The PDK used here is IHP SG13G2 with a modified .lib file: the timing, capacitance and power values were changed, while the .lef, .gds and wire RC files are unchanged. All results below are for the modified .lib, and differ from what the original PDK gives.

[config.mk]
export PLATFORM = ihp-sg13g2
export DESIGN_NAME = seg_display_ctrl
export DESIGN_NICKNAME = d
export VERILOG_FILES = /design/src/rtl/seg_display_pkg.sv /design/src/rtl/seg_display_ctrl_btn_debounce.sv /design/src/rtl/seg_display_ctrl.sv
export SDC_FILE = /design/constraint.sdc
export NUM_CORES = 1
export LEC_CHECK = 0
export ABC_AREA = 1
export BUFFER_PORTS_ARGS = -buffer_cell sg13g2_buf_2
export CORE_ASPECT_RATIO = 2
export CORE_MARGIN = 20
export CORE_UTILIZATION = 63
export CTS_BUF_LIST = sg13g2_buf_8 sg13g2_buf_16
export CTS_CLUSTER_DIAMETER = 200
export CTS_CLUSTER_SIZE = 8
export DETAILED_ROUTE_END_ITERATION = 8
export LIB_FILES = /design/modified/sg13g2_stdcell_typ_1p20V_25C.lib
export PLACE_DENSITY = 0.95
export RECOVER_POWER = 50
export SYNTH_ARGS = -nofsm -noshare
export SYNTH_HDL_FRONTEND = slang
export SYNTH_HIERARCHICAL = 1
export SYNTH_SLANG_ARGS = --single-unit
[constraint.sdc]
create_clock -name i_clk -period 4.5 [get_ports i_clk]
set_input_delay 0.675 -clock i_clk [delete_from_list [all_inputs] [get_ports i_clk]]
set_output_delay 0.675 -clock i_clk [all_outputs]
set_load 0.01 [all_outputs]
[src/rtl/seg_display_pkg.sv]
// Shared encodings for the seven-segment display controller and its decoder.
package seg_display_pkg;

    typedef enum logic {
        MODE_MANUAL = 1'b0,
        MODE_AUTO   = 1'b1
    } mode_e;

    localparam logic [1:0] PAGE_ISO       = 2'd0;
    localparam logic [1:0] PAGE_SHUTTER   = 2'd1;
    localparam logic [1:0] PAGE_FOCAL     = 2'd2;
    localparam logic [1:0] PAGE_INDICATOR = 2'd3;

    localparam logic [7:0] SEG_BLANK = 8'hFF;
    localparam logic [3:0] AN_OFF    = 4'b1111;
    localparam int         BLANK_CYC = 2;

    function automatic logic [3:0] an_onecold(input logic [1:0] idx);
        logic [3:0] an;
        case (idx)
            2'd0:    an = 4'b1110;
            2'd1:    an = 4'b1101;
            2'd2:    an = 4'b1011;
            2'd3:    an = 4'b0111;
            default: an = AN_OFF;
        endcase
        return an;
    endfunction

endpackage

[src/rtl/seg_display_ctrl_btn_debounce.sv]
// Button conditioner: 2-FF synchronizer, stability counter, and rising-edge press pulse.
module btn_debounce #(
    parameter int DEBOUNCE_CYC = 500000
) (
    input  logic i_clk,
    input  logic i_rst,
    input  logic i_raw,
    output logic o_level,
    output logic o_press
);

    localparam int            CW       = (DEBOUNCE_CYC > 1) ? $clog2(DEBOUNCE_CYC) : 1;
    localparam logic [CW-1:0] CNT_LAST = CW'(DEBOUNCE_CYC - 1);

    logic          r_sync1;
    logic          r_sync2;
    logic [1:0]    r_vld;
    logic          r_level;
    logic          r_armed;
    logic [CW-1:0] r_cnt;
    logic          w_diff;
    logic          w_accept;

    assign w_diff   = (r_sync2 != r_level);
    assign w_accept = w_diff && (r_cnt == CNT_LAST);
    // A press needs a released sample first, so a button held through reset stays silent.
    assign o_press  = w_accept && r_sync2 && r_armed;
    assign o_level  = r_level;

    // Synchronizer, arming flag and stability counter.
    always_ff @(posedge i_clk) begin
        if (i_rst) begin
            r_sync1 <= 1'b0;
            r_sync2 <= 1'b0;
            r_vld   <= 2'b00;
            r_level <= 1'b0;
            r_armed <= 1'b0;
            r_cnt   <= {CW{1'b0}};
        end else begin
            r_sync1 <= i_raw;
            r_sync2 <= r_sync1;
            r_vld   <= {r_vld[0], 1'b1};
            if (r_vld[1] && !r_sync2) begin
                r_armed <= 1'b1;
            end else begin
                r_armed <= r_armed;
            end
            if (w_accept) begin
                r_level <= r_sync2;
                r_cnt   <= {CW{1'b0}};
            end else if (w_diff) begin
                r_cnt   <= r_cnt + CW'(1);
            end else begin
                r_cnt   <= {CW{1'b0}};
            end
        end
    end

endmodule

[src/rtl/seg_display_ctrl.sv]
// Page sequencing and 4-digit multiplexed display drive for the camera-value decoder.
// Optional brightness PWM (duty input) is enabled by defining SEG_BRIGHT_PWM_EN.
module seg_display_ctrl
    import seg_display_pkg::*;
#(
    parameter int SCAN_DIV     = 50000,
    parameter int DEAD_CYC     = 50,
    parameter int AUTO_DIV     = 100000000,
    parameter int DEBOUNCE_CYC = 500000
) (
    input  logic       i_clk,
    input  logic       i_rst,
`ifdef SEG_BRIGHT_PWM_EN
    input  logic [2:0] i_duty,
`endif
    input  logic       i_btn_next,
    input  logic       i_btn_mode,
    input  logic [7:0] i_dig_1,
    input  logic [7:0] i_dig_2,
    input  logic [7:0] i_dig_3,
    input  logic [7:0] i_dig_4,
    output logic [1:0] o_page_sel,
    output logic [3:0] o_an_n,
    output logic [7:0] o_seg_n,
    output logic       o_auto_active,
    output logic       o_page_stb
);

    localparam int            SW         = $clog2(SCAN_DIV);
    localparam int            AW         = $clog2(AUTO_DIV);
    localparam logic [SW-1:0] SLOT_LAST  = SW'(SCAN_DIV - 1);
    localparam logic [AW-1:0] AUTO_LAST  = AW'(AUTO_DIV - 1);
    localparam logic [1:0]    BLANK_LAST = 2'(BLANK_CYC - 1);

    logic          w_next_press;
    logic          w_mode_press;
    logic          w_next_level;
    logic          w_mode_level;
    logic [1:0]    w_unused_levels;

    mode_e         r_mode;
    logic [1:0]    r_page;
    logic          r_page_stb;
    logic          r_auto_active;
    logic [AW-1:0] r_auto_cnt;
    logic [1:0]    r_blank_cnt;
    logic          w_term;
    logic          w_adv;
    logic          w_blank;

    logic [SW-1:0] r_slot;
    logic [1:0]    r_dig_idx;
    logic [3:0]    r_an_n;
    logic [7:0]    r_seg_n;
    logic [7:0]    w_dig_sel;
    logic [31:0]   w_slot_ext;
    logic          w_lit;

    btn_debounce #(.DEBOUNCE_CYC(DEBOUNCE_CYC)) u_db_next (
        .i_clk   (i_clk),
        .i_rst   (i_rst),
        .i_raw   (i_btn_next),
        .o_level (w_next_level),
        .o_press (w_next_press)
    );

    btn_debounce #(.DEBOUNCE_CYC(DEBOUNCE_CYC)) u_db_mode (
        .i_clk   (i_clk),
        .i_rst   (i_rst),
        .i_raw   (i_btn_mode),
        .o_level (w_mode_level),
        .o_press (w_mode_press)
    );

    assign w_unused_levels = {w_next_level, w_mode_level};

    assign w_term  = (r_mode == MODE_AUTO) && (r_auto_cnt == AUTO_LAST);
    assign w_adv   = w_next_press || w_term;
    // Decoder output lags page_sel by one cycle, so blank across the change and the stale cycle.
    assign w_blank = w_adv || (r_blank_cnt != 2'd0);

    // Mode FSM, auto-rotation timer, page register and blanking window.
    always_ff @(posedge i_clk) begin
        if (i_rst) begin
            r_mode        <= MODE_MANUAL;
            r_auto_active <= 1'b0;
            r_auto_cnt    <= {AW{1'b0}};
            r_page        <= PAGE_ISO;
            r_page_stb    <= 1'b0;
            r_blank_cnt   <= 2'd0;
        end else begin
            case (r_mode)
                MODE_MANUAL: begin
                    r_auto_cnt <= {AW{1'b0}};
                    if (w_mode_press) begin
                        r_mode        <= MODE_AUTO;
                        r_auto_active <= 1'b1;
                    end else begin
                        r_mode        <= MODE_MANUAL;
                        r_auto_active <= 1'b0;
                    end
                end
                MODE_AUTO: begin
                    if (w_mode_press) begin
                        r_mode        <= MODE_MANUAL;
                        r_auto_active <= 1'b0;
                        r_auto_cnt    <= {AW{1'b0}};
                    end else begin
                        r_mode        <= MODE_AUTO;
                        r_auto_active <= 1'b1;
                        r_auto_cnt    <= w_adv ? {AW{1'b0}} : (r_auto_cnt + AW'(1));
                    end
                end
                default: begin
                    r_mode        <= MODE_MANUAL;
                    r_auto_active <= 1'b0;
                    r_auto_cnt    <= {AW{1'b0}};
                end
            endcase
            r_page     <= w_adv ? (r_page + 2'd1) : r_page;
            r_page_stb <= w_adv;
            if (w_adv) begin
                r_blank_cnt <= BLANK_LAST;
            end else if (r_blank_cnt != 2'd0) begin
                r_blank_cnt <= r_blank_cnt - 2'd1;
            end else begin
                r_blank_cnt <= 2'd0;
            end
        end
    end

    assign w_slot_ext = 32'(r_slot);

`ifdef SEG_BRIGHT_PWM_EN
    logic [2:0]  r_duty;
    logic [2:0]  w_duty;
    logic [31:0] w_on_len;

    assign w_duty   = (r_slot == {SW{1'b0}}) ? i_duty : r_duty;
    assign w_on_len = (32'(SCAN_DIV - DEAD_CYC) * (32'(w_duty) + 32'd1)) >> 3;
    assign w_lit    = (w_slot_ext >= 32'(DEAD_CYC)) &&
                      ((w_slot_ext - 32'(DEAD_CYC)) < w_on_len);

    // Duty is captured at slot start and held for the whole slot.
    always_ff @(posedge i_clk) begin
        if (i_rst) begin
            r_duty <= 3'd0;
        end else begin
            r_duty <= w_duty;
        end
    end
`else
    assign w_lit = (w_slot_ext >= 32'(DEAD_CYC));
`endif

    // Digit pattern for the current scan index.
    always_comb begin
        w_dig_sel = SEG_BLANK;
        case (r_dig_idx)
            2'd0:    w_dig_sel = i_dig_1;
            2'd1:    w_dig_sel = i_dig_2;
            2'd2:    w_dig_sel = i_dig_3;
            2'd3:    w_dig_sel = i_dig_4;
            default: w_dig_sel = SEG_BLANK;
        endcase
    end

    // Free-running scan counters and registered anode/segment drive.
    always_ff @(posedge i_clk) begin
        if (i_rst) begin
            r_slot    <= {SW{1'b0}};
            r_dig_idx <= 2'd0;
            r_an_n    <= AN_OFF;
            r_seg_n   <= SEG_BLANK;
        end else begin
            if (r_slot == SLOT_LAST) begin
                r_slot    <= {SW{1'b0}};
                r_dig_idx <= r_dig_idx + 2'd1;
            end else begin
                r_slot    <= r_slot + SW'(1);
                r_dig_idx <= r_dig_idx;
            end
            if (w_blank || !w_lit) begin
                r_an_n  <= AN_OFF;
                r_seg_n <= SEG_BLANK;
            end else begin
                r_an_n  <= an_onecold(r_dig_idx);
                r_seg_n <= w_dig_sel;
            end
        end
    end

    assign o_page_sel    = r_page;
    assign o_page_stb    = r_page_stb;
    assign o_auto_active = r_auto_active;
    assign o_an_n        = r_an_n;
    assign o_seg_n       = r_seg_n;

endmodule

[ihp-sg13g2_excerpts/config.mk]
# From ihp-sg13g2/config.mk (excerpt)
# The design's config.mk overrides what is set with ?=.
export DONT_USE_CELLS += \
sg13g2_lgcp_1 \
sg13g2_sighold \
sg13g2_slgcp_1 \
sg13g2_dfrbp_2
export CORE_MARGIN ?= 17.5
export PLACE_DENSITY ?= 0.65
export MIN_ROUTING_LAYER    ?= Metal2
export MAX_ROUTING_LAYER    ?= Metal5
[ihp-sg13g2_excerpts/tech.lef]
# From ihp-sg13g2/lef/sg13g2_tech.lef (excerpt)
LAYER Metal1
  TYPE ROUTING ;
  DIRECTION HORIZONTAL ;
  PITCH 0.42 ;
  WIDTH 0.16 ;
END Metal1
LAYER Metal2
  TYPE ROUTING ;
  DIRECTION VERTICAL ;
  PITCH 0.48 ;
  WIDTH 0.20 ;
END Metal2
LAYER Metal3
  TYPE ROUTING ;
  DIRECTION HORIZONTAL ;
  PITCH 0.42 ;
  WIDTH 0.20 ;
END Metal3
LAYER Metal4
  TYPE ROUTING ;
  DIRECTION VERTICAL ;
  PITCH 0.48 ;
  WIDTH 0.20 ;
END Metal4
LAYER Metal5
  TYPE ROUTING ;
  DIRECTION HORIZONTAL ;
  PITCH 0.42 ;
  WIDTH 0.20 ;
END Metal5
# From ihp-sg13g2/lef/sg13g2_stdcell.lef (excerpt)
SITE CoreSite
  CLASS CORE ;
  SIZE 0.48 BY 3.78 ;
END CoreSite
[ihp-sg13g2_excerpts/setRC.tcl]
# From ihp-sg13g2/setRC.tcl (excerpt)
# kohm/um and pF/um, for estimates until the routed wires are extracted.
set_layer_rc -layer Metal2 -resistance 2.53519E-03 -capacitance 1.69121E-04
set_layer_rc -layer Metal3 -resistance 1.54329E-03 -capacitance 1.82832E-04
set_layer_rc -layer Metal4 -resistance 6.31424E-04 -capacitance 1.66454E-04
set_layer_rc -layer Metal5 -resistance 6.84051E-04 -capacitance 8.57431E-05
set_wire_rc -signal -resistance 2.07259E-03 -capacitance 1.73072E-04
set_wire_rc -clock -resistance 2.48603E-03 -capacitance 1.44812E-04
[ihp-sg13g2_excerpts/modified/cells.lib]
/* Modified .lib (not the original IHP SG13G2 values) */
/* Excerpt of the modified library that the flow read. It holds, for a selection of cell families,
   the type with the most total area after synthesis of the first run. It also covers part of the
   worst setup path after synthesis of the first run. Delay tables are given for some arcs of that
   path, cut to the rows and columns near its slews and loads. The other tables are samples, cut to
   their first index points. Other cells, attributes and tables are omitted. */
/* /design/modified/sg13g2_stdcell_typ_1p20V_25C.lib (modified) */
library (sg13g2_stdcell_typ_1p20V_25C) {
  delay_model : table_lookup;
  capacitive_load_unit (1,pf);
  leakage_power_unit : "1pW";
  time_unit : "1ns";
  voltage_unit : "1V";
  nom_voltage : 1.2;
  power_lut_template (POWER_7x7ds1) {
    variable_1 : input_transition_time;
    variable_2 : total_output_net_capacitance;
  }
  lu_table_template (TIMING_DELAY_7x7ds1) {
    variable_1 : input_net_transition;
    variable_2 : total_output_net_capacitance;
  }
  power_lut_template (passive_POWER_7x1ds1) {
    variable_1 : input_transition_time;
  }
  cell (sg13g2_a21oi_1) {
    area : 9.072;
    cell_leakage_power : 302.219;
    pin (Y) {
      direction : "output";
      function : "!((A1*A2)+B1)";
      max_capacitance : 0.3;
      timing () {
        related_pin : "A1";
        timing_sense : negative_unate;
        timing_type : combinational;
        cell_rise (TIMING_DELAY_7x7ds1) {
          index_1 ("0.0186, 0.0966, 0.174");
          index_2 ("0.001, 0.0234, 0.039");
          values ( \
            "0.0544158, 0.207295, 0.311734", \
            "0.0842714, 0.244948, 0.349878", \
            "0.100614, 0.276604, 0.38287" \
          );
        }
      }
    }
    pin (A1) {
      direction : "input";
      capacitance : 0.00370712;
      rise_capacitance : 0.00367268;
      fall_capacitance : 0.00374156;
    }
    pin (A2) {
      direction : "input";
      capacitance : 0.00375087;
      rise_capacitance : 0.00380786;
      fall_capacitance : 0.00369389;
    }
    pin (B1) {
      direction : "input";
      capacitance : 0.0035403;
      rise_capacitance : 0.00362702;
      fall_capacitance : 0.00345358;
    }
  }
  cell (sg13g2_and3_1) {
    area : 12.7008;
    cell_leakage_power : 249.325;
    pin (X) {
      direction : "output";
      function : "(A*B*C)";
      max_capacitance : 0.3;
      timing () {
        related_pin : "A";
        timing_sense : positive_unate;
        timing_type : combinational;
        cell_fall (TIMING_DELAY_7x7ds1) {
          index_1 ("0.0186, 0.0966, 0.174");
          index_2 ("0.001, 0.0234");
          values ( \
            "0.0796371, 0.154915", \
            "0.125461, 0.202682", \
            "0.154839, 0.234256" \
          );
        }
      }
    }
    pin (A) {
      direction : "input";
      capacitance : 0.00304286;
      rise_capacitance : 0.00303432;
      fall_capacitance : 0.0030514;
    }
    pin (B) {
      direction : "input";
      capacitance : 0.00301729;
      rise_capacitance : 0.00306784;
      fall_capacitance : 0.00296675;
    }
    pin (C) {
      direction : "input";
      capacitance : 0.00302698;
      rise_capacitance : 0.00309193;
      fall_capacitance : 0.00296202;
    }
  }
  cell (sg13g2_buf_8) {
    area : 23.5872;
    cell_leakage_power : 928.205;
    pin (X) {
      direction : "output";
      function : "A";
      max_capacitance : 2.4;
      timing () {
        related_pin : "A";
        timing_sense : positive_unate;
        timing_type : combinational;
        cell_fall (TIMING_DELAY_7x7ds1) {
          index_1 ("0.0186, 0.0966");
          index_2 ("0.001, 0.1872, 0.312");
          values ( \
            "0.106539, 0.217307, 0.27767", \
            "0.169335, 0.282147, 0.342612" \
          );
        }
      }
    }
    pin (A) {
      direction : "input";
      capacitance : 0.0093367;
      rise_capacitance : 0.00949265;
      fall_capacitance : 0.00918076;
    }
  }
  cell (sg13g2_dfrbpq_1) {
    area : 48.9888;
    cell_leakage_power : 837.246;
    pin (Q) {
      direction : "output";
      function : "IQ";
      max_capacitance : 0.3;
      timing () {
        related_pin : "CLK";
        timing_sense : non_unate;
        timing_type : rising_edge;
        cell_rise (TIMING_DELAY_7x7ds1) {
          index_1 ("0.0186, 0.0966");
          index_2 ("0.001, 0.0234");
          values ( \
            "0.165691, 0.234849", \
            "0.205516, 0.275284" \
          );
        }
      }
    }
    pin (CLK) {
      direction : "input";
      capacitance : 0.00326822;
      rise_capacitance : 0.00350383;
      fall_capacitance : 0.00299334;
      internal_power () {
        rise_power (passive_POWER_7x1ds1) {
          index_1 ("0.0186, 0.0966, 0.174");
          values ( \
            "0.013919, 0.0134322, 0.0134655" \
          );
        }
      }
    }
    pin (D) {
      direction : "input";
      capacitance : 0.00167515;
      rise_capacitance : 0.00166325;
      fall_capacitance : 0.00168707;
    }
    pin (RESET_B) {
      direction : "input";
      capacitance : 0.00600226;
      rise_capacitance : 0.00601398;
      fall_capacitance : 0.00599249;
    }
    ff (IQ,IQN) {
      clear : "RESET_B'";
      clocked_on : "CLK";
      next_state : "D";
    }
  }
  cell (sg13g2_inv_1) {
    area : 5.4432;
    cell_leakage_power : 88.8345;
    pin (Y) {
      direction : "output";
      function : "!(A)";
      max_capacitance : 0.3;
      internal_power () {
        related_pin : "A";
        rise_power (POWER_7x7ds1) {
          index_1 ("0.0186, 0.0966, 0.174");
          index_2 ("0.001, 0.0234");
          values ( \
            "0.00200425, 0.00257734", \
            "0.00200365, 0.00225832", \
            "0.00224585, 0.0021848" \
          );
        }
      }
    }
    pin (A) {
      direction : "input";
      capacitance : 0.00364166;
      rise_capacitance : 0.00370738;
      fall_capacitance : 0.00357595;
    }
  }
  cell (sg13g2_inv_8) {
    area : 18.144;
    pin (Y) {
      direction : "output";
      function : "!(A)";
      max_capacitance : 2.4;
      timing () {
        related_pin : "A";
        timing_sense : negative_unate;
        timing_type : combinational;
        cell_fall (TIMING_DELAY_7x7ds1) {
          index_1 ("0.0966, 0.174");
          index_2 ("0.001, 0.1872, 0.312");
          values ( \
            "0.045073, 0.170935, 0.226083", \
            "0.0561436, 0.220156, 0.285003" \
          );
        }
      }
    }
    pin (A) {
      direction : "input";
      capacitance : 0.0285124;
      rise_capacitance : 0.0290222;
      fall_capacitance : 0.0280026;
    }
  }
  cell (sg13g2_nand2_1) {
    area : 7.2576;
    cell_leakage_power : 192.552;
    pin (Y) {
      direction : "output";
      function : "!(A*B)";
      max_capacitance : 0.3;
      timing () {
        related_pin : "A";
        timing_sense : negative_unate;
        timing_type : combinational;
        cell_rise (TIMING_DELAY_7x7ds1) {
          index_1 ("0.0186, 0.0966");
          index_2 ("0.001, 0.0234");
          values ( \
            "0.0206734, 0.0790429", \
            "0.0397721, 0.117857" \
          );
        }
      }
      internal_power () {
        related_pin : "B";
        rise_power (POWER_7x7ds1) {
          index_1 ("0.0186, 0.0966, 0.174");
          index_2 ("0.001, 0.0234, 0.039");
          values ( \
            "0.0028005, 0.00301232, 0.00297688", \
            "0.00258148, 0.00281688, 0.00282434", \
            "0.00274851, 0.00272835, 0.00278162" \
          );
        }
      }
    }
    pin (A) {
      direction : "input";
      capacitance : 0.00438661;
      rise_capacitance : 0.00445001;
      fall_capacitance : 0.00432321;
    }
    pin (B) {
      direction : "input";
      capacitance : 0.00452674;
      rise_capacitance : 0.00470597;
      fall_capacitance : 0.0043475;
    }
  }
  cell (sg13g2_nor2_1) {
    area : 7.2576;
    cell_leakage_power : 108.63;
    pin (Y) {
      direction : "output";
      function : "!(A+B)";
      max_capacitance : 0.3;
      timing () {
        related_pin : "B";
        timing_sense : negative_unate;
        timing_type : combinational;
        cell_rise (TIMING_DELAY_7x7ds1) {
          index_1 ("0.0186, 0.0966, 0.174");
          index_2 ("0.001, 0.0234");
          values ( \
            "0.0531656, 0.251826", \
            "0.0874775, 0.304782", \
            "0.106011, 0.354673" \
          );
        }
      }
    }
    pin (A) {
      direction : "input";
      capacitance : 0.00316231;
      rise_capacitance : 0.00313267;
      fall_capacitance : 0.00319195;
    }
    pin (B) {
      direction : "input";
      capacitance : 0.00303582;
      rise_capacitance : 0.00311248;
      fall_capacitance : 0.00295915;
    }
  }
  cell (sg13g2_o21ai_1) {
    area : 9.072;
    cell_leakage_power : 226.686;
    pin (Y) {
      direction : "output";
      function : "!((A1+A2)*B1)";
      max_capacitance : 0.3;
      timing () {
        related_pin : "A1";
        timing_sense : negative_unate;
        timing_type : combinational;
        cell_rise (TIMING_DELAY_7x7ds1) {
          index_1 ("0.0186, 0.0966");
          index_2 ("0.001, 0.0234, 0.039");
          values ( \
            "0.0888992, 0.297424, 0.440209", \
            "0.126813, 0.340523, 0.483684" \
          );
        }
      }
    }
    pin (A1) {
      direction : "input";
      capacitance : 0.00438302;
      rise_capacitance : 0.00450343;
      fall_capacitance : 0.0042626;
    }
    pin (A2) {
      direction : "input";
      capacitance : 0.00434278;
      rise_capacitance : 0.0045858;
      fall_capacitance : 0.00409976;
    }
    pin (B1) {
      direction : "input";
      capacitance : 0.00417252;
      rise_capacitance : 0.00428951;
      fall_capacitance : 0.00405553;
    }
  }
  cell (sg13g2_or2_1) {
    area : 9.072;
    cell_leakage_power : 281.493;
    pin (X) {
      direction : "output";
      function : "(A+B)";
      max_capacitance : 0.3;
      timing () {
        related_pin : "A";
        timing_sense : positive_unate;
        timing_type : combinational;
        cell_rise (TIMING_DELAY_7x7ds1) {
          index_1 ("0.0186, 0.0966");
          index_2 ("0.001, 0.0234, 0.039");
          values ( \
            "0.0518574, 0.112554, 0.152512", \
            "0.086048, 0.147226, 0.187233" \
          );
        }
      }
    }
    pin (A) {
      direction : "input";
      capacitance : 0.00278969;
      rise_capacitance : 0.00277901;
      fall_capacitance : 0.00280035;
    }
    pin (B) {
      direction : "input";
      capacitance : 0.00259575;
      rise_capacitance : 0.00265432;
      fall_capacitance : 0.00253716;
    }
  }
  cell (sg13g2_tiehi) {
    area : 7.2576;
    cell_leakage_power : 138.197;
    pin (L_HI) {
      direction : "output";
      function : "1";
    }
  }
  cell (sg13g2_xor2_1) {
    area : 14.5152;
    cell_leakage_power : 240.262;
    pin (X) {
      direction : "output";
      function : "(A^B)";
      max_capacitance : 0.3;
      timing () {
        related_pin : "A";
        timing_sense : non_unate;
        timing_type : combinational;
        cell_rise (TIMING_DELAY_7x7ds1) {
          index_1 ("0.0186, 0.0966, 0.174");
          index_2 ("0.001, 0.0234, 0.039");
          values ( \
            "0.0957237, 0.310787, 0.458084", \
            "0.142364, 0.36474, 0.512516", \
            "0.170905, 0.410157, 0.55917" \
          );
        }
      }
    }
    pin (A) {
      direction : "input";
      capacitance : 0.00689432;
      rise_capacitance : 0.00697638;
      fall_capacitance : 0.00681226;
    }
    pin (B) {
      direction : "input";
      capacitance : 0.00616273;
      rise_capacitance : 0.00626012;
      fall_capacitance : 0.00606534;
    }
  }
}
Results with the modified .lib:
=== Word-level counts from Yosys, hierarchy flattened ===
Index checks and enable logic that the tools add are counted.

* Bits in writable memories: 0
* Output and inout port bits: 16
* Bits of input ports: 36
* Bits in read-only memories: 0
* Memories kept: 0
* Word-level logic and storage cells: 79
* Bits in latches: 0
* Register bits: 113

* Shift operators: 0
* Divide/modulo/power cells: 0
* Reductions and logical operators: 22
* $lt $le $gt $ge: 1
* Multipliers: 0
* Bitwise gates (word level): 4
* Multiplexer cells: 12
* Equality and inequality tests: 9
* $add $sub $neg: 7

{| class="wikitable"
|+ Operators with widths
! cell !! number
|-
| $mux W27 || 2
|-
| $pmux W27 S2 || 1
|-
| $add A19 B1 Y19 const B || 2
|-
| $eq A19 B19 Y1 const B || 2
|-
| $pmux W8 S4 || 1
|-
| $add A27 B1 Y27 const B || 1
|-
| $eq A27 B27 Y1 const B || 1
|-
| $add A16 B1 Y16 const B || 1
|-
| $eq A16 B16 Y1 const B || 1
|-
| $ge A16 B6 Y1 const B || 1
|-
| $pmux W4 S4 || 1
|-
| $logic_and A1 B1 Y1 || 9
|-
| $reduce_or A3 Y1 || 3
|-
| $mux W1 || 6
|-
| $add A2 B1 Y2 const B || 2
|-
| $eq A2 B2 Y1 const B || 2
|-
| $not A1 Y1 || 4
|-
| $reduce_or A2 Y1 || 2
|-
| $logic_not A1 Y1 || 3
|-
| $logic_or A1 B1 Y1 || 3
|-
| $eq A2 B1 Y1 const B || 1
|-
| $logic_not A2 Y1 || 1
|-
| $ne A1 B1 Y1 || 2
|-
| $pmux W1 S2 || 1
|-
| other kinds (2) || 2
|}

=== Depth between registers and ports, before layout ===
Gate-level depths: netlist of the first run.

* Depth after elaboration: 8
* Gate-level depth with buffers: 14
* Mapped depth without buffers: 13

=== By module ===
Netlist of the first run, hierarchy kept.

{| class="wikitable"
|+ Modules (own cells, without submodules)
! module !! cells each !! seq. area each (µm²) !! times used !! area each (µm²)
|-
| seg_display_ctrl || 371 || 3086.3 || 1 || 5664.6
|-
| btn_debounce || 138 || 1224.7 || 2 || 2126.5
|}

=== Worst setup path after synthesis of the first run ===
Ideal clock, no wire load.

* Path type: flip-flop to flip-flop
* Start point: register u_db_next.r_cnt[15]
* End point: register r_auto_cnt[8]
* Data arrival time: 1699 ps
* Path buffers: 1
* Cell stages (with the launch flop): 14
* Setup time: 128 ps
* Data required time: 4372 ps
* Setup slack: 2673 ps
* Clock period less this slack: 1827 ps
* Path through: dfrbpq_1 > inv_1 > nor3_1 > nand3_1 > nor2_1 > nand3_1 > nor2_1 > nor2b_2 > nand2_1 > inv_2 > nand2_2 > inv_8 > buf_8 > and3_1

* Cells in the longest elaborated chain, start to end: 8

{| class="wikitable"
|+ RTL lines
! what !! RTL line !! RTL
|-
| from (decl) || seg_display_ctrl_btn_debounce.sv:20 || <nowiki>logic [CW-1:0] r_cnt;</nowiki>
|-
| from (signal assigned) || seg_display_ctrl_btn_debounce.sv:38 || <nowiki>r_cnt <= {CW{1'b0}};</nowiki>
|-
| from (signal assigned) || seg_display_ctrl_btn_debounce.sv:50 || <nowiki>r_cnt <= {CW{1'b0}};</nowiki>
|-
| from (signal assigned) || seg_display_ctrl_btn_debounce.sv:52 || <nowiki>r_cnt <= r_cnt + CW'(1);</nowiki>
|-
| $eq A19 B19 Y1 || seg_display_ctrl_btn_debounce.sv:25 || <nowiki>assign w_accept = w_diff && (r_cnt == CNT_LAST);</nowiki>
|-
| $logic_and A1 B1 Y1 || seg_display_ctrl_btn_debounce.sv:25 ||
|-
| $logic_and A1 B1 Y1 (2 in series) || seg_display_ctrl_btn_debounce.sv:27 || <nowiki>assign o_press = w_accept && r_sync2 && r_armed;</nowiki>
|-
| net w_next_press || seg_display_ctrl.sv:35 || <nowiki>logic w_next_press;</nowiki>
|-
| $logic_or A1 B1 Y1 || seg_display_ctrl.sv:78 || <nowiki>assign w_adv = w_next_press || w_term;</nowiki>
|-
| $mux W27 || seg_display_ctrl.sv:111 || <nowiki>r_auto_cnt <= w_adv ? {AW{1'b0}} : (r_auto_cnt + AW'(1));</nowiki>
|-
| $mux W27 || seg_display_ctrl.sv:104 || <nowiki>if (w_mode_press) begin</nowiki>
|-
| $pmux W27 S2 || seg_display_ctrl.sv:92 || <nowiki>case (r_mode)</nowiki>
|-
| to (signal assigned) || seg_display_ctrl.sv:94 || <nowiki>r_auto_cnt <= {AW{1'b0}};</nowiki>
|-
| to (signal assigned) || seg_display_ctrl.sv:107 || <nowiki>r_auto_cnt <= {AW{1'b0}};</nowiki>
|-
| to (signal assigned) || seg_display_ctrl.sv:111 ||
|-
| to (decl) || seg_display_ctrl.sv:45 || <nowiki>logic [AW-1:0] r_auto_cnt;</nowiki>
|}

The timed path passes the listed nets, and every way through them passes these cells.
A chain may end at the register's enable or synchronous reset.

=== Final worst setup path of the first run ===
* Start point: register u_db_next.r_cnt[1]
* End point: register r_auto_cnt[22]

The elaborated chain is that of the path after synthesis.

=== The excerpt's cells in the synthesized netlist of the first run ===
{| class="wikitable"
|+ Cells by type
! cell !! number !! area (µm²)
|-
| dfrbpq_1 || 113 || 5535.7
|-
| nand2_1 || 106 || 769.3
|-
| inv_1 || 137 || 745.7
|-
| a21oi_1 || 46 || 417.3
|-
| nor2_1 || 34 || 246.8
|-
| and3_1 || 12 || 152.4
|-
| o21ai_1 || 13 || 117.9
|-
| buf_8 || 2 || 47.2
|-
| xor2_1 || 3 || 43.5
|-
| or2_1 || 3 || 27.2
|-
| tiehi || 3 || 21.8
|-
| inv_8 || 1 || 18.1
|-
| other types (20) || 174 || 1774.5
|-
| all cells || 647 || 9917.5
|}

=== Slew, load and delay along the worst setup path after synthesis of the first run ===
Ideal clock, no wire load.

* Path type: flip-flop to flip-flop
* Launch clock arrival: 0.0000 ns

{| class="wikitable"
|+ Arc by arc
! cell !! pins !! edge in and out !! input transition (ns) !! fanout !! load capacitance (pF) !! cell delay (ns) !! arrival at the output (ns)
|-
| dfrbpq_1 || CLK to Q || rise to rise || 0.0000 || 5 || 0.0227 || 0.2231 || 0.2231
|-
| inv_1 || A to Y || rise to fall || 0.1065 || 2 || 0.0069 || 0.0906 || 0.3137
|-
| nor3_1 || A to Y || fall to rise || 0.0633 || 2 || 0.0094 || 0.2502 || 0.5638
|-
| nand3_1 || B to Y || rise to fall || 0.2378 || 1 || 0.0030 || 0.1100 || 0.6738
|-
| nor2_1 || B to Y || fall to rise || 0.0744 || 1 || 0.0044 || 0.1102 || 0.7840
|-
| nand3_1 || A to Y || rise to fall || 0.0979 || 2 || 0.0067 || 0.0977 || 0.8817
|-
| nor2_1 || B to Y || fall to rise || 0.0825 || 1 || 0.0061 || 0.1296 || 1.0113
|-
| nor2b_2 || A to Y || rise to fall || 0.1185 || 5 || 0.0183 || 0.1143 || 1.1256
|-
| nand2_1 || A to Y || fall to rise || 0.0809 || 1 || 0.0073 || 0.0569 || 1.1825
|-
| inv_2 || A to Y || rise to fall || 0.0518 || 3 || 0.0171 || 0.0694 || 1.2519
|-
| nand2_2 || A to Y || fall to rise || 0.0541 || 9 || 0.0548 || 0.1069 || 1.3588
|-
| inv_8 || A to Y || rise to fall || 0.1203 || 10 || 0.0445 || 0.0806 || 1.4394
|-
| buf_8 || A to X || fall to fall || 0.0572 || 10 || 0.0356 || 0.1584 || 1.5978
|-
| and3_1 || A to X || fall to fall || 0.0507 || 1 || 0.0017 || 0.1008 || 1.6986
|}

* Data arrival time: 1.6986 ns
* Data required time: 4.3720 ns
* Setup slack: 2.6733 ns

Results with the modified .lib:
==> results of run 1 <==
[cell usage after synthesis]
cell | number | area, um2
nor2b_2 | 10 | 127
or2_1 | 3 | 27.2
nor2b_1 | 8 | 72.6
nand4_1 | 27 | 294
buf_2 | 2 | 18.1
and3_1 | 12 | 152
nand2_2 | 2 | 21.8
nor3_1 | 18 | 163
buf_8 | 2 | 47.2
nand2b_2 | 1 | 14.5
xor2_1 | 3 | 43.5
nor2_2 | 6 | 65.3
a21o_1 | 1 | 12.7
buf_1 | 1 | 7.26
tiehi | 3 | 21.8
xnor2_1 | 1 | 14.5
inv_8 | 1 | 18.1
a21oi_1 | 46 | 417
o21ai_1 | 13 | 118
and2_1 | 2 | 18.1
nand2b_1 | 26 | 236
nand3_1 | 45 | 408
nand2_1 | 106 | 769
nor2_1 | 34 | 247
a221oi_1 | 9 | 131
inv_2 | 2 | 14.5
nand3b_1 | 3 | 38.1
nor3_2 | 1 | 16.3
buf_4 | 1 | 14.5
dfrbpq_1 | 113 | 5540
nor4_1 | 8 | 87.1
inv_1 | 137 | 746
[layer usage]
metal / routed length, um / global-route usage [%] / vias to the layer above
Metal5: 18 / 0 / -
Metal2: 12200 / 33.2 / 2463
Metal1: - / - / 2509
Metal4: 2960 / 2.26 / 4
Metal3: 6620 / 12.0 / 433
[report_power, final]
group / internal, uW / total, uW / switching, uW
combinational: 22.9 / 57.7 / 34.8
clock: 1860 / 2320 / 455
sequential: 1690 / 1700 / 2.80
total: 3580 / 4070 / 493
[final cells by class]
cell class	instances	area share, %
sequential	113	43.5
multi-input combinational	385	27.3
clock buffer	49	11.8
tie	113	6.45
inverter	140	6.01
timing repair buffer	66	4.25
clock inverter	15	0.642
[sequential cells by signal (all words and copies together), names as in the netlist, 2 cells and up]
register         flops
r_auto_cnt          27
u_db_mode/r_cnt     19
u_db_next/r_cnt     19
r_slot              16
o_seg_n              8
o_an_n               4
o_page_sel           2
r_blank_cnt          2
r_dig_idx            2
u_db_mode/r_vld      2
u_db_next/r_vld      2
[kinds of logic after synthesis]
group                     after synthesis
and+or+nand+nor                       312
DFF                                   113
xor gates and xnor gates                4
buffers and inverters                 146
other                                   3
AOI/OAI and AO/OA                      69
[stage by stage]
step                hold slack (ns)  utilization (%)  std cells  setup WS [ns]  cell area, um2
global placement              0.297             72.9        817           1.87           11200
global route                  0.141             82.8        881           1.13           12700
CTS                           0.145             83.3        881           1.78           12800
finish                        0.186             82.8        881           1.36           12700
detailed placement            0.301             72.9        817           1.78           11200
floorplan                     0.287                -        757           2.67           10700
[placed cells by master (no fill, tap or decap), types with 2 or more instances in the layout]
master and count:
nor2_1 36, dfrbpq_1 113, nand3_1 45, buf_1 32, nand3b_1 3, a21oi_1 46
nor2b_2 7, inv_1 154, nor2b_1 11, nor2_2 4, nand4_1 27, tiehi 113
a221oi_1 9, nor4_1 8, buf_8 33, nand2_1 107, and2_1 2, buf_16 16
nand2b_1 26, o21ai_1 13, or2_1 3, buf_2 34, xor2_1 3, and3_1 12
nor3_1 18
[worst max-delay path, stage by stage, from the launching register on]
cell      delay [ns]
dfrbpq_1        0.23
nand3_1         0.16
nor2b_1         0.27
inv_1           0.27
nor2_1          0.22
nand3_1         0.17
nor2_1          0.16
nor2b_1         0.24
nand2_1         0.07
inv_1           0.12
nand2_1         0.08
inv_1           0.20
buf_1           0.30
buf_1           0.36
nand3_1         0.10
inv_1           0.05
[worst max-delay path by stage]
stage	start	endpoint	slack [ns]	depth (start not counted)
2_1_floorplan	u_db_next/r_cnt[15]	r_auto_cnt[8]	2.67	13
3_3_place_gp	i_rst	r_auto_cnt[21]	1.87	11
3_5_place_dp	i_rst	r_auto_cnt[17]	1.78	11
4_1_cts	u_db_next/r_cnt[1]	r_auto_cnt[18]	1.78	15
5_1_grt	u_db_next/r_cnt[1]	r_auto_cnt[18]	1.13	15
6_report	u_db_next/r_cnt[1]	r_auto_cnt[22]	1.36	15
==> reports/qor.csv, run 1 <==
metric,value,unit
synth-simple-area-share,27.8,%
rows,46,
setup_viol,0,
max_freq,318,MHz
crit_required,5.09,ns
vdd_drop_max,3.95,mV
muxShareOfSynthArea,0,%
ff2ff_path_depth,15,
drive_gt1_share,11.1,%
cts_sinks,113,
rsz0062_at_grt,no,
hold_path_end,u_db_next/r_sync1,
finalCritPeriodShare,69.9,%
finalPower,4070,uW
clkTransAtPathRegs,0.04,ns
cellLeakagePower,0.518,uW
hold_path_class,primary input to flip-flop,
cts_tree,built,
diodes,0,
num_vias,5409,
regToRegEndpoint,r_auto_cnt[22],
hold_buffers,0,
root_buffer,buf_8,
drv_fanout,1,
htreeDepth,5,
status,finished with violations,
cap_violations,0,
hpwl,13100,um
power_density,320,nW/um2
yosys_warnings,5,
synth_cell_type_count,32,
finalHoldViolCount,0,
gr-total-overflow,0,
grt_max_degree,17,
grt_pass1_vias,5148,
die_area,28000,um2
place_congestion,0.486,
io_buffers,51,
fin_setup_tns,0,ns
rrSetupSlack,1.36,ns
wl_per_cell,24.7,um
die_x,129,um
antenna_left,0,
drtIter0Drc,609,
cts_buffer_depth,3,
cts-resized-gates,0,
multi_input_area,3470,um2
grt_pass1_wl,34600,um
avgSynthCellArea,15.3,um2
crit_path_end_kind,flip-flop,
numCtsBuffers,49,
tightest_slew,0.505,ns
hold_start,i_btn_next,
area_growth,28.2,%
min_delay_path_depth,2,
synth-seq-area-share,55.8,%
syn_area,9920,um2
track_usage,11.3,%
well_tap_count,0,
dieHeight,217,um
synth-compound-area-share,6.84,%
syn_inst,647,
clock_latency,0.72,ns
synthXorXnorAreaFrac,0.585,%
drc,0,
synth-seq-cells,113,
n_fill_cell,506,
worstSetupStartpointType,flip-flop,
maxSlewViolCount,0,
finClkSkew,0.0156,ns
synth_comb_area_leader,simple AND/OR/NAND/NOR gates,
r2r_start,u_db_next/r_cnt[1],
wl,21800,um
antenna_found_initial,0,
core_area,15400,um2
num_io_pins,52,
path_max_fanout,8,
critical_path_arrival,3.73,ns
initial_utilization,64.6,%
failed_checks,max-fanout violations,
drt_first_pass_iters,5,
nNetsFinal,904,
post_cts.repair.setup_buffers,0,
fin_crit,3.14,ns
viasPerCell,6.14,
critPathKind,flip-flop to flip-flop,
final-seq-area,5540,um2
maxSlewHeadroom,79.9,%
Note: power is estimated with default switching activity, not from simulation.
==> run 2: changes to the inputs <==
Settings changed: CORE_UTILIZATION 63 to 53, PLACE_DENSITY 0.95 to 0.88.
Clock period 4.5 ns to 2.6 ns, I/O delays scaled along.
Results with the modified .lib:
==> run 2 against run 1 <==
  * The flow still finishes with violations (max-fanout violations)
  * Clock skew down 0.0039 ns
  * Register-to-register slack worse by 1.2 ns
  * Combinational power up 130%
  * Count of clock-buffer cells in the layout unchanged
  * Fmax up 30%
  * First-iteration DRC count down 33%
  * Worst hold slack better by 0.14 ns
  * Die area up 14%
  * Critical path depth down 4
  * Global-route usage down 2.3 points
  * Worst setup slack worse by 1.2 ns
  * Sequential power up 73%
  * Critical endpoint unchanged
  * Highest routed layer unchanged
==> reports/qor.csv, run 2 (synthesized netlist as in run 1, its figures left out) <==
metric,value,unit,change
gr-total-overflow,0,,unchanged
reg_top3,"r_auto_cnt (27), u_db_mode/r_cnt (19), u_db_next/r_cnt (19)",,
grtUsagemetal2,26.9,%,-6.3 points
well_tap_count,0,,unchanged
crit_required,3.17,ns,-1.92 ns
fin_ws,0.178,ns,-1.18 ns
crit_path_end_kind,flip-flop,,
drtIter0Drc,407,,-33%
finalHoldViolCount,0,,unchanged
num_io_pins,52,,unchanged
cellLeakagePower,0.880,uW,+70%
maxSlewViolCount,0,,unchanged
cp_slowest_cell,nand4_1,,
cpPeakStageDelay,0.29,ns,-0.07 ns
whs,0.323,ns,+0.137 ns
mostFrequentLayoutCell,inv_1,,
vdd_drop_max,8.47,mV,+110%
area_growth,32.1,%,
clkTransAtPathRegs,0.04,ns,about the same
power_frac_clock,56.6,%,-0.3 points
place_congestion,0.504,,+3.8%
drv_fanout,1,,unchanged
initial_utilization,54.4,%,-10 points
fin_setup_tns,0,ns,unchanged
track_usage,8.94,%,-2.3 points
viasPerCell,5.78,,-5.8%
n_fill_cell,742,,+47%
status,finished with violations,,
crit_top_cell,nand4_1,,
final-seq-area,5540,um2,unchanged
cts_buffer_depth,3,,unchanged
hold_path_class,flip-flop to flip-flop,,
critPathKind,flip-flop to flip-flop,,
grt_pass1_wl,31400,um,-9.3%
finalNonFillerCells,902,,+2.4%
placedCellCount,819,,+0.24%
p_sw_share,12.1,%,about the same
final_area,13100,um2,+3.0%
cap_violations,0,,unchanged
antenna_left,0,,unchanged
fin_crit,2.42,ns,-0.721 ns
multi_input_area,3490,um2,+0.63%
setup_viol,0,,unchanged
p_comb_share,1.9,%,+0.5 points
rows,50,,+8.7%
numCtsBuffers,49,,unchanged
top_register,r_auto_cnt,,
grt_pass1_vias,4872,,-5.4%
core_area,18200,um2,+19%
p_sw,856,uW,+74%
internal-power,6210,uW,+74%
path_max_fanout,4,,-4
finalCritPeriodShare,93.2,%,+23 points
io_buffers,51,,unchanged
dieHeight,233,um,+7.4%
maxSlewHeadroom,75.1,%,-4.8 points
wl_per_cell,22.9,um,-7.2%
die_area,31900,um2,+14%
die_x,137,um,+6.2%
cts_sinks,113,,unchanged
num_vias,5217,,-3.5%
dp_slack,0.367,ns,-1.41 ns
post_cts.repair.setup_buffers,0,,unchanged
diodes,0,,unchanged
tightest_slew,0.625,ns,+0.121 ns
antenna_found_initial,0,,unchanged
largest_reg_flops,27,,unchanged
worstSetupStartpointType,flip-flop,,
placed_area,11200,um2,+0.23%
grt_max_degree,17,,unchanged
final_cell_mix,"152 x inv_1, 113 x dfrbpq_1, 113 x tiehi",,
drive_gt1_share,12.1,%,+0.96 points
power_density,540,nW/um2,+69%
metal4_usage,0.656,%,-1.6 points
hpwl,12400,um,-5.1%
seqPwrFrac,41.5,%,-0.2 points
root_buffer,buf_8,,
critical_path_arrival,2.99,ns,-0.74 ns
path_cells,"nand4_1, nor2b_2, nand4_1, nor2b_2, nand4_1, nand2b_2, nor2_2, nand2_1, nand2b_1, nand3_1, inv_1",,
cts_tree,built,,
nNetsFinal,925,,+2.3%
drt_first_pass_iters,5,,unchanged
busiest_layer,Metal2,,
drc,0,,unchanged
wl,20700,um,-5.0%
clock_latency,0.71,ns,about the same
finClkSkew,0.0117,ns,-0.00390 ns
htreeDepth,5,,unchanged
max_freq,413,MHz,+30%
failed_checks,max-fanout violations,,
metal3_usage,9.98,%,-2.1 points
[run 2: changes by cell type in the layout (fill, tap and decap cells not counted), moves of 2 or more]
cell | before | now
buf_1 | 32 | 29
inv_1 | 154 | 152
dlygate4sd3_1 | 0 | 19
buf_2 | 34 | 37
buf_4 | 0 | 2
nor2b_1 | 11 | 9
nor2b_2 | 7 | 9
[run 2: timing repair]
action / CTS / global route
resized for setup: 0 / 4
endpoints found under the hold margin: 11 / 0
hold buffers: 19 / 0
setup endpoints to repair: 0 / 17
[run 2: routing by layer]
metal / vias to the layer above / routed length (um)
Metal1: 2561 / -
Metal2: 2359 / 12600
Metal3: 290 / 6280
Metal4: 7 / 1810
Metal5: - / 32
[run 2: through the flow]
stage / util (%) / total power (uW)
after floorplan: - / 3030
after global placement: 61.6 / 3060
after global routing: 71.8 / 7190
final: 71.8 / 7070
after detailed placement: 61.6 / 3070
after CTS: 72.0 / 7060
[run 2: worst max-delay path: cells and delay by family (launching register included)]
| kind | cells | cell delay, ns |
|---|---|---|
| DFF | 1 | 0.26 |
| buffers and inverters | 1 | 0.10 |
| and+or+nand+nor | 10 | 1.92 |
[run 2: power groups by stage]
stage / clock network (uW) / registers [uW] / logic [uW]
after global routing: 4120 / 2930 / 142
after CTS: 4000 / 2940 / 120
after detailed placement: 0 / 2980 / 89.9
final: 4000 / 2940 / 132
after floorplan: 0 / 2970 / 54.0
after global placement: 0 / 2980 / 88.7
[run 2: cell type report]
type | count | area share [%]
clock buffers | 49 | 11.5
clock inverters | 15 | 0.623
repair buffers | 87 | 6.76
multi-input cells | 385 | 26.7
tie cells | 113 | 6.26
flip-flops and latches | 113 | 42.3
inverters | 140 | 5.94
[run 2: final timing paths]
kind	startpoint	to	slack (ns)	depth (start not counted)
worst max register to register	r_auto_cnt[0]	r_auto_cnt[22]	0.18	11
worst max-delay path	r_auto_cnt[0]	r_auto_cnt[22]	0.18	11
worst min register to register	u_db_next/r_sync1	u_db_next/r_sync2	0.32	1
worst min-delay path	u_db_next/r_sync1	u_db_next/r_sync2	0.32	1
==> run 3: changes to the inputs <==
Settings changed: CORE_UTILIZATION 53 to 45, GPL_TIMING_DRIVEN set to 0, PLACE_DENSITY 0.88 to 0.77.
Results with the modified .lib:
==> run 3 against run 2 <==
  * The run still ends with max-fanout violations unresolved
  * Critical endpoint is now r_auto_cnt[8]
  * Final area rose by 2.1%
  * Register-to-register slack got worse by 0.07 ns
  * Worst setup slack got worse by 0.068 ns
  * Clock power barely moved
==> reports/qor.csv, run 3 (synthesized netlist as in run 1, its figures left out) <==
metric,value,unit,change
rows,54,,+8.0%
final_cell_mix,"150 x inv_1, 113 x tiehi, 112 x dfrbpq_1",,
worstSetupStartpointType,flip-flop,,
max_freq,402,MHz,-2.7%
failed_checks,max-fanout violations,,
drive_gt1_share,14.1,%,+2.0 points
cap_violations,0,,unchanged
hpwl,12800,um,+3.5%
viasPerCell,5.27,,-8.9%
cp-startpoint,r_auto_cnt[1],,
critPathCapture,r_auto_cnt[8],,
power_density,528,nW/um2,-2.3%
drc,0,,unchanged
grt_pass1_wl,28300,um,-10%
wl,18100,um,-12%
initial_utilization,46.4,%,-8.0 points
critical_path_arrival,3.06,ns,+0.07 ns
drt_first_pass_iters,4,,-1
cts_tree,built,,
cts_buffer_depth,3,,unchanged
clock_latency,0.71,ns,about the same
diodes,0,,unchanged
ff2ff_path_depth,16,,+5
largest_reg_flops,27,,unchanged
metal4_usage,0.246,%,-0.41 points
hold_path_class,primary input to flip-flop,,
top_register,r_auto_cnt,,
maxSlewHeadroom,80.0,%,+4.9 points
die_area,36200,um2,+14%
clkTransAtPathRegs,0.04,ns,about the same
io_buffers,51,,unchanged
gr-total-overflow,0,,unchanged
mostFrequentLayoutCell,inv_1,,
antenna_left,0,,unchanged
regToRegEndpoint,r_auto_cnt[8],,
root_buffer,buf_8,,
crit_required,3.17,ns,about the same
n_fill_cell,1104,,+49%
finClkSkew,0.00972,ns,-0.00196 ns
grtUsagemetal2,20.9,%,-5.9 points
finalPower,7060,uW,-0.18%
antenna_found_initial,0,,unchanged
setup_viol,0,,unchanged
path_max_fanout,3,,-1
grt_max_degree,17,,unchanged
cts_sinks,113,,unchanged
place_congestion,0.512,,+1.6%
maxSlewViolCount,0,,unchanged
dieHeight,250,um,+7.1%
busiest_layer,Metal2,,
crit_path_end_kind,flip-flop,,
tightest_slew,0.502,ns,-0.124 ns
drtIter0Drc,300,,-26%
finalCritPeriodShare,95.8,%,+2.6 points
reg_top3,"r_auto_cnt (27), u_db_mode/r_cnt (19), u_db_next/r_cnt (19)",,
area_growth,34.9,%,
wl_per_cell,19.6,um,-14%
dp_slack,-0.839,ns,-1.21 ns
fin_ws,0.110,ns,-0.0676 ns
rsz0062_at_grt,yes,,
grt_pass1_vias,4521,,-7.2%
cellLeakagePower,1.25,uW,+42%
nNetsFinal,946,,+2.3%
finalHoldViolCount,0,,unchanged
well_tap_count,0,,unchanged
num_vias,4862,,-6.8%
num_io_pins,52,,unchanged
vdd_drop_max,6.51,mV,-23%
drv_fanout,1,,unchanged
metal3_usage,8.27,%,-1.7 points
status,finished with violations,,
numCtsBuffers,49,,unchanged
core_area,21400,um2,+17%
die_x,145,um,+6.0%
r2r_start,r_auto_cnt[1],,
track_usage,6.92,%,-2.0 points
fin_crit,2.49,ns,+0.0676 ns
htreeDepth,5,,unchanged
critPathKind,flip-flop to flip-flop,,
rrSetupSlack,0.11,ns,-0.07 ns
-- run 3: changes by cell type in the layout (fill, tap and decap cells not counted), sizes merged --
cell	change
buf	+22
dlygate4sd3	-1
-- run 3: how the worst min path moves through the flow --
stage | slack, ns | startpoint | depth (start not counted) | endpoint
floorplan | 0.29 | u_db_mode/r_vld[1] | 2 | u_db_mode/r_armed
global route | 0.17 | i_rst | 3 | r_dig_idx[0]
finish | 0.17 | i_rst | 3 | r_dig_idx[0]
global placement | 0.30 | u_db_next/r_sync1 | 1 | u_db_next/r_sync2
CTS | 0.16 | i_rst | 3 | r_dig_idx[0]
detailed placement | 0.30 | u_db_mode/r_vld[0] | 1 | u_db_mode/r_vld[1]
-- run 3: power by group --
group / switching, uW / internal [uW] / total (uW)
Sequential: 4.11 / 2930 / 2940
Clock: 779 / 3220 / 4000
Combinational: 58.0 / 69.2 / 127
-- run 3: what timing repair did --
item                                    CTS  global route
hold endpoints to repair                 10             0
resized for setup                        17             7
pin swaps                                 1             5
hold buffers                             18             0
endpoints found under the setup margin   25            21
setup buffers                             4            13
-- run 3: worst max-delay path, cell delays in order, from the launching register on --
cell and delay, ns:
dfrbpq_1 0.23, nand4_1 0.18, nor2b_2 0.19, nand2_2 0.10, nor2_2 0.15, buf_1 0.17, buf_1 0.14, buf_1 0.13
buf_1 0.12, buf_1 0.12, buf_1 0.12, buf_1 0.12, buf_1 0.11, buf_1 0.11, buf_1 0.11, or2_1 0.08
and3_1 0.17
-- run 3: stage by stage --
stage | hold WS [ns] | utilization [%] | instances | setup TNS, ns | instance area (um2)
detailed placement | 0.302 | 52.9 | 824 | -21.03 | 11300
global route | 0.173 | 62.6 | 923 | -0.119 | 13400
floorplan | 0.287 | - | 757 | 0 | 10700
finish | 0.167 | 62.6 | 923 | 0 | 13400
CTS | 0.156 | 62.1 | 910 | 0 | 13300
global placement | 0.299 | 52.3 | 808 | 0 | 11200
-- run 3: layout make-up --
cell class / instances / area, um2 / area share [%]
Buffer: 6 / 87.1 / 0.651
Clock buffer: 49 / 1500 / 11.2
Clock inverter: 15 / 81.6 / 0.610
Inverter: 140 / 782 / 5.84
Multi-Input combinational cell: 385 / 3530 / 26.4
Sequential cell: 113 / 5540 / 41.4
Tie cell: 113 / 820 / 6.13
Timing Repair Buffer: 102 / 1040 / 7.74
-- run 3: layer usage --
metal,part of all wire [%],wire (um)
Metal2,62,11200
Metal3,33,5920
Metal4,5.3,963
Metal5,0,0
